`src/rtl/data_cache_responder.sv`:
```
// data_cache_responder: direct-mapped, write-through, no-write-allocate data cache
// with zero-latency read hits and in-order line refill from a word-wide memory port.
module data_cache_responder #(
   parameter int NUM_LINES      = 16,
   parameter int WORDS_PER_LINE = 4
) (
   input  logic        clk_i,
   input  logic        rst_i,
   input  logic        req_i,
   input  logic [31:2] addr_i,
   input  logic [3:0]  write_en_i,
   input  logic [31:0] wdata_i,
   output logic [31:0] rdata_o,
   output logic        busy_o,
   output logic        mem_req_o,
   output logic        mem_we_o,
   output logic [31:2] mem_addr_o,
   output logic [3:0]  mem_wstrb_o,
   output logic [31:0] mem_wdata_o,
   input  logic [31:0] mem_rdata_i,
   input  logic        mem_ack_i
);
   localparam int OFF_W = $clog2(WORDS_PER_LINE);
   localparam int IDX_W = $clog2(NUM_LINES);
   localparam int TAG_W = 30 - OFF_W - IDX_W;
   localparam logic [OFF_W-1:0] LAST = OFF_W'(WORDS_PER_LINE - 1);
   typedef enum logic [1:0] {IDLE, REFILL, WRITE} state_t;
   state_t state;
   logic [NUM_LINES-1:0] valid;
   logic [TAG_W-1:0] tags [NUM_LINES];
   logic [31:0] data [NUM_LINES*WORDS_PER_LINE];
   logic [OFF_W-1:0] cnt, cnt_nx, off;
   logic [IDX_W-1:0] idx;
   logic [TAG_W-1:0] tag;
   logic [31:0] mask;
   logic hit, rd, ack;
   assign off    = addr_i[2 +: OFF_W];
   assign idx    = addr_i[2+OFF_W +: IDX_W];
   assign tag    = addr_i[31 -: TAG_W];
   assign cnt_nx = cnt + OFF_W'(1);
   assign hit    = valid[idx] && tags[idx] == tag;
   assign rd     = write_en_i == 4'b0000;
   assign ack    = mem_req_o && mem_ack_i;
   assign mask   = {{8{mem_wstrb_o[3]}}, {8{mem_wstrb_o[2]}}, {8{mem_wstrb_o[1]}}, {8{mem_wstrb_o[0]}}};
   assign rdata_o = (state == IDLE && req_i && rd && hit) ? data[{idx, off}] : 32'h0;
   assign busy_o  = state == REFILL ? 1'b1 : state == WRITE ? !mem_ack_i : req_i && (!rd || !hit);
   always_ff @(posedge clk_i or posedge rst_i) begin
      if (rst_i) begin
         state       <= IDLE;
         valid       <= '0;
         cnt         <= '0;
         mem_req_o   <= 1'b0;
         mem_we_o    <= 1'b0;
         mem_addr_o  <= '0;
         mem_wstrb_o <= 4'h0;
         mem_wdata_o <= 32'h0;
      end else begin
         case (state)
            IDLE: begin
               if (req_i && !rd) begin
                  state       <= WRITE;
                  mem_req_o   <= 1'b1;
                  mem_we_o    <= 1'b1;
                  mem_addr_o  <= addr_i;
                  mem_wstrb_o <= write_en_i;
                  mem_wdata_o <= wdata_i;
               end else if (req_i && !hit) begin
                  // the line is invalid until its last word lands, so an aborted refill leaves no stale hit
                  state      <= REFILL;
                  valid[idx] <= 1'b0;
                  cnt        <= '0;
                  mem_req_o  <= 1'b1;
                  mem_addr_o <= {tag, idx, {OFF_W{1'b0}}};
               end
            end
            REFILL: begin
               if (ack) begin
                  cnt        <= cnt_nx;
                  mem_addr_o <= {tag, idx, cnt_nx};
                  if (cnt == LAST) begin
                     state      <= IDLE;
                     valid[idx] <= 1'b1;
                     mem_req_o  <= 1'b0;
                     mem_addr_o <= '0;
                  end
               end
            end
            WRITE: begin
               if (ack) begin
                  state       <= IDLE;
                  mem_req_o   <= 1'b0;
                  mem_we_o    <= 1'b0;
                  mem_addr_o  <= '0;
                  mem_wstrb_o <= 4'h0;
                  mem_wdata_o <= 32'h0;
               end
            end
            default: state <= IDLE;
         endcase
      end
   end
   always_ff @(posedge clk_i) begin
      if (state == REFILL && ack) data[{idx, cnt}] <= mem_rdata_i;
      if (state == REFILL && ack && cnt == LAST) tags[idx] <= tag;
      if (state == WRITE && ack && hit) data[{idx, off}] <= (data[{idx, off}] & ~mask) | (mem_wdata_o & mask);
   end
endmodule

```
`config.mk`:
```
export PLATFORM = asap7
export DESIGN_NAME = data_cache_responder
export DESIGN_NICKNAME = d
export VERILOG_FILES = /design/src/rtl/data_cache_responder.sv
export SDC_FILE = /design/constraint.sdc
export NUM_CORES = 2
export LEC_CHECK = 0
export BUFFER_PORTS_ARGS = -buffer_cell BUFx3_ASAP7_75t_R
export CORE_MARGIN = 1.2
export CORE_UTILIZATION = 50
export CORNER = BC
export DETAILED_ROUTE_END_ITERATION = 12
export HOLD_SLACK_MARGIN = 12.0
export PLACE_DENSITY = 0.67
export SLEW_MARGIN = 20
export SYNTH_ARGS = -nofsm -noshare
export SYNTH_HDL_FRONTEND = slang
export SYNTH_SLANG_ARGS = --single-unit
export TNS_END_PERCENT = 30
```
`constraint.sdc`:
```
# times in ps, capacitances in fF
create_clock -name clk_i -period 600 [get_ports clk_i]
set_input_delay 90 -clock clk_i [delete_from_list [all_inputs] [get_ports clk_i]]
set_output_delay 90 -clock clk_i [all_outputs]
set_load 3 [all_outputs]
```
==> results.md <==
Yosys:
- The count of synthesis-stage warnings from yosys is 1.
- Sequential elements use 41.9% of the synthesized area.
- The main combinational cell family by area after synthesis is compound AO/OA/AOI/OAI gates.
- The fraction of the mapped netlist area in compound gates is 26.0%.
- The share of the synthesized area in the top cell type is 40.0%.
- The area of the mapped netlist is 1770 sq um.
- The xor-xnor portion of the synthesized cell area is 0.0452%.
- The synthesized netlist devotes 23.3% of its cell area to simple gates.
- The flip-flop cell with the highest count after synthesis is DFFHQNx1.
- In the synthesized netlist the async set-or-reset flop fraction comes to 3.49%.
- The average size of a mapped cell is 0.126 sq um.
- The number of distinct library cell variants in the gate-level netlist after synthesis is 44.
- After synthesis, the cell types taking the most area are DFFHQNx1 40%, NAND2x1 16%, OA21x2 13%.
- The gate count after technology mapping is 14000.
- In this run, synthesis produced a sequential element count of 2520.
- Summing the areas of all fa, ha and maj instances in the mapped netlist gives 0.00740% of the synthesized area.
- The largest area contributor in the netlist is DFFHQNx1.

Route:
- The detailed router placed 126000 vias in this run.
- After detailed routing, the number of remaining DRC violations is 0.
- The first detailed-routing pass took 5 iterations.
- In this run, the number of DRC markers left after iteration 0 of detailed routing was 3061.
- After detailed routing, the number of vias per cell comes to 8.58.
- The total wire length after detailed routing is 47.6 mm.
- The number of nets with antenna violations after detailed routing is 0.
- Dividing the detail-routed wire length by the instance count gives 3.23 um.

Status:
- The flow ran to the end, and the final reports show no timing, DRC or antenna violations.

STA:
- The final count of hold timing violations was 0.
- In the finished design, the share of the clock period the worst path needs comes to 98.5%.
- The total count of max-transition violations in the final report is 0.
- The minimum period implied by the final worst setup slack is 591 ps.
- The final setup skew is 16.2 ps.
- In this run the tightest slew margin relative to its limit is 27.0%.
- The maximum achievable frequency is 1690 MHz.
- The final sum of negative setup slack is 0 ps.
- The measured slew at the worst slew-check pin is 234 ps.
- The count of endpoints failing setup in the final report is 0.
- Setup repair after global routing left no endpoint under its margin.

Placement:
- Port buffering added 202 buffers.
- In this run the cell area measured after placement is 1780 sq um.
- The congestion estimate from routability-driven global placement came to 0.610.
- After legalization and detailed placement, the total HPWL measured 32.3 mm.

Cells and area:
- The share of cells above drive strength 1 is 35.6%.
- The final layout net count is 14000.
- Relative to the synthesized area, the layout overhead comes to 5.46%.
- The finished cells cover 1870 sq um.
- The library cell used most frequently in the layout, excluding fill and tap cells, is NAND2x1.
- Leaving out fill and tap cells, the most frequent cells in the layout are 3252 x NAND2x1, 2432 x DFFHQNx1, 2258 x OA21x2.
- The number of diodes added for antenna fixing is 0.

Global route:
- The first global-routing pass estimated 67.7 mm of wire.
- The maximum number of pins on one net before global-route repair is 79.
- The total global routing overflow is 0.
- The via count of the first global-routing pass is 108000.
- Global routing used 14.2% of the available tracks.

Hold path:
- The tightest min-delay check is of the input port to flip-flop type.

Critical path:
- By startpoint and endpoint, the worst setup path is classified as input port to output pin.
- STA classifies the critical path endpoint as an output pin.
- Of all nets on the critical path, the largest fanout is 63.
- For the worst setup path, the data arrival time is 501 ps.
- The category of the worst setup path launch point is an input port.
- The required time of the critical path is 510 ps.

Die:
- The total core area is 3530 sq um.
- The height of the die is 62.0 um.
- The die outline area is 3840 sq um.
- The initial core utilization is 50.2%.
- 203 I/O pins were placed.
- The initialized floorplan defines 220 standard-cell rows.
- The x dimension of the die is 62.0 um.

CTS:
- The number of buffers created by CTS is 139.
- The root cell of the clock tree is BUFx16f.
- The number of buffers on the longest clock path is 4.
- CTS built an H-tree with a depth of 4.
- The post-CTS repair timing setup buffer count is 0.
- Clock tree synthesis found a total of 2520 sinks.
- Post-CTS repair changed the size of 0 cells.
- At the later pin of the worst-skew pair, clock insertion delay measures 105 ps.
- The CTS tree is built.
- Clock-pin slew was measured on the worst setup and hold paths at 18 ps.

Power and ir drop:
- The cell leakage power is 1320 nW.
- The power after layout is 18.6 mW.
- The power density over the cells is 9930 nW/um^2.
- Across the VDD grid, the largest voltage drop is 7.70 mV.

Run:
- The max-capacitance violation count is 0.
[power breakdown]
group          internal, mW  switching [mW]  leakage [nW]  total (mW)
logic                  2.15            1.69           931        3.84
clock network          3.63            2.39          77.2        6.03
registers              7.99           0.726           314        8.71
total                  13.8            4.81          1320        18.6
[critical path, stage by stage]
cell and delay (ps):
BUFx3 19, INVx3 8, BUFx6f 25, BUFx3 36, OA211x2 33, NOR2x1 15, OA22x2 21, AND5x1 32
AND5x1 40, NAND2x1 21, OR3x1 44, NOR2x1 15, BUFx6f 20, AND2x2 19, BUFx3 15
[layout make-up]
class / instances / area, sq um
clock inverter: 34 / 4.51
tie: 88 / 3.85
timing repair buffer: 1029 / 103
multi-input combinational: 9022 / 875
fill: 17000 / 1660
clock buffer: 211 / 72.7
inverter: 1141 / 50.1
tap: 662 / 19.3
sequential: 2520 / 743
[path summary, 6_finish.rpt]
| check | start | end | slack (ps) | cells past startpoint |
|---|---|---|---|---|
| max reg2reg | valid[11] | data[12][20] | 98 | 12 |
| max | addr_i[5] | rdata_o[13] | 9 | 15 |
| max in group asynchronous | rst_i | mem_addr_o[22] | 443 | 6 |
| min | addr_i[14] | tags[11][6] | 31 | 3 |
| min reg2reg | mem_addr_o[2] | mem_addr_o[2] | 39 | 1 |
| min in group asynchronous | rst_i | mem_we_o | 40 | 5 |
[sequential cells by signal (all words and copies together) (netlist names), 2 cells and up]
signal,cells
mem_addr_o,30
state,2
cnt,2
data,2048
mem_wdata_o,32
mem_wstrb_o,4
tags,384
valid,16
[routing by layer]
metal	wire length (um)	up-vias	track usage [%]
M4	7240	618	5.61
M5	823	20	1.66
M2	17600	70700	34.7
M6	11	0	0
M7	0	-	0
M1	-	46000	-
M3	21800	8819	27.8
[Yosys cell counts (all sizes together) (34+ instances only)]
| library cell | count |
|---|---|
| OR3 | 383 |
| AND2 | 145 |
| OR4 | 68 |
| NOR2 | 464 |
| OAI21 | 122 |
| BUF | 1354 |
| DFFASRHQN | 88 |
| NAND2 | 3252 |
| AND3 | 185 |
| OA21 | 2258 |
| AO32 | 37 |
| AO33 | 34 |
| INV | 1141 |
| OR2 | 110 |
| DFFHQN | 2432 |
| OA211 | 1066 |
| AO21 | 684 |
[per-stage QoR]
step / cells / setup slack (ps) / util [%] / hold WS [ps]
after floorplan: 14100 / 113 / - / 37.2
after global placement: 14300 / 5.19 / 50.4 / 38.5
after detailed placement: 14300 / 4.58 / 50.4 / 38.9
after CTS: 14700 / 18.2 / 52.9 / 12.1
after global routing: 14700 / 3.75 / 52.9 / 24.3
final: 14700 / 8.71 / 52.9 / 31.2
[timing repair]
action | CTS | global route
setup endpoints to repair | 0 | 0
hold buffers | 168 | 0
endpoints found under the hold margin | 470 | 0
[cells by family after synthesis]
| family | count (synthesis) |
|---|---|
| flip-flops | 2520 |
| buffers and inverters | 2495 |
| AND/OR/NAND/NOR | 4674 |
| AO/OA/AOI/OAI | 4342 |
| other | 1 |
| adder cells (fa/ha/maj) | 1 |
| XOR/XNOR | 5 |
Note: power is estimated with default switching activity, not from simulation.
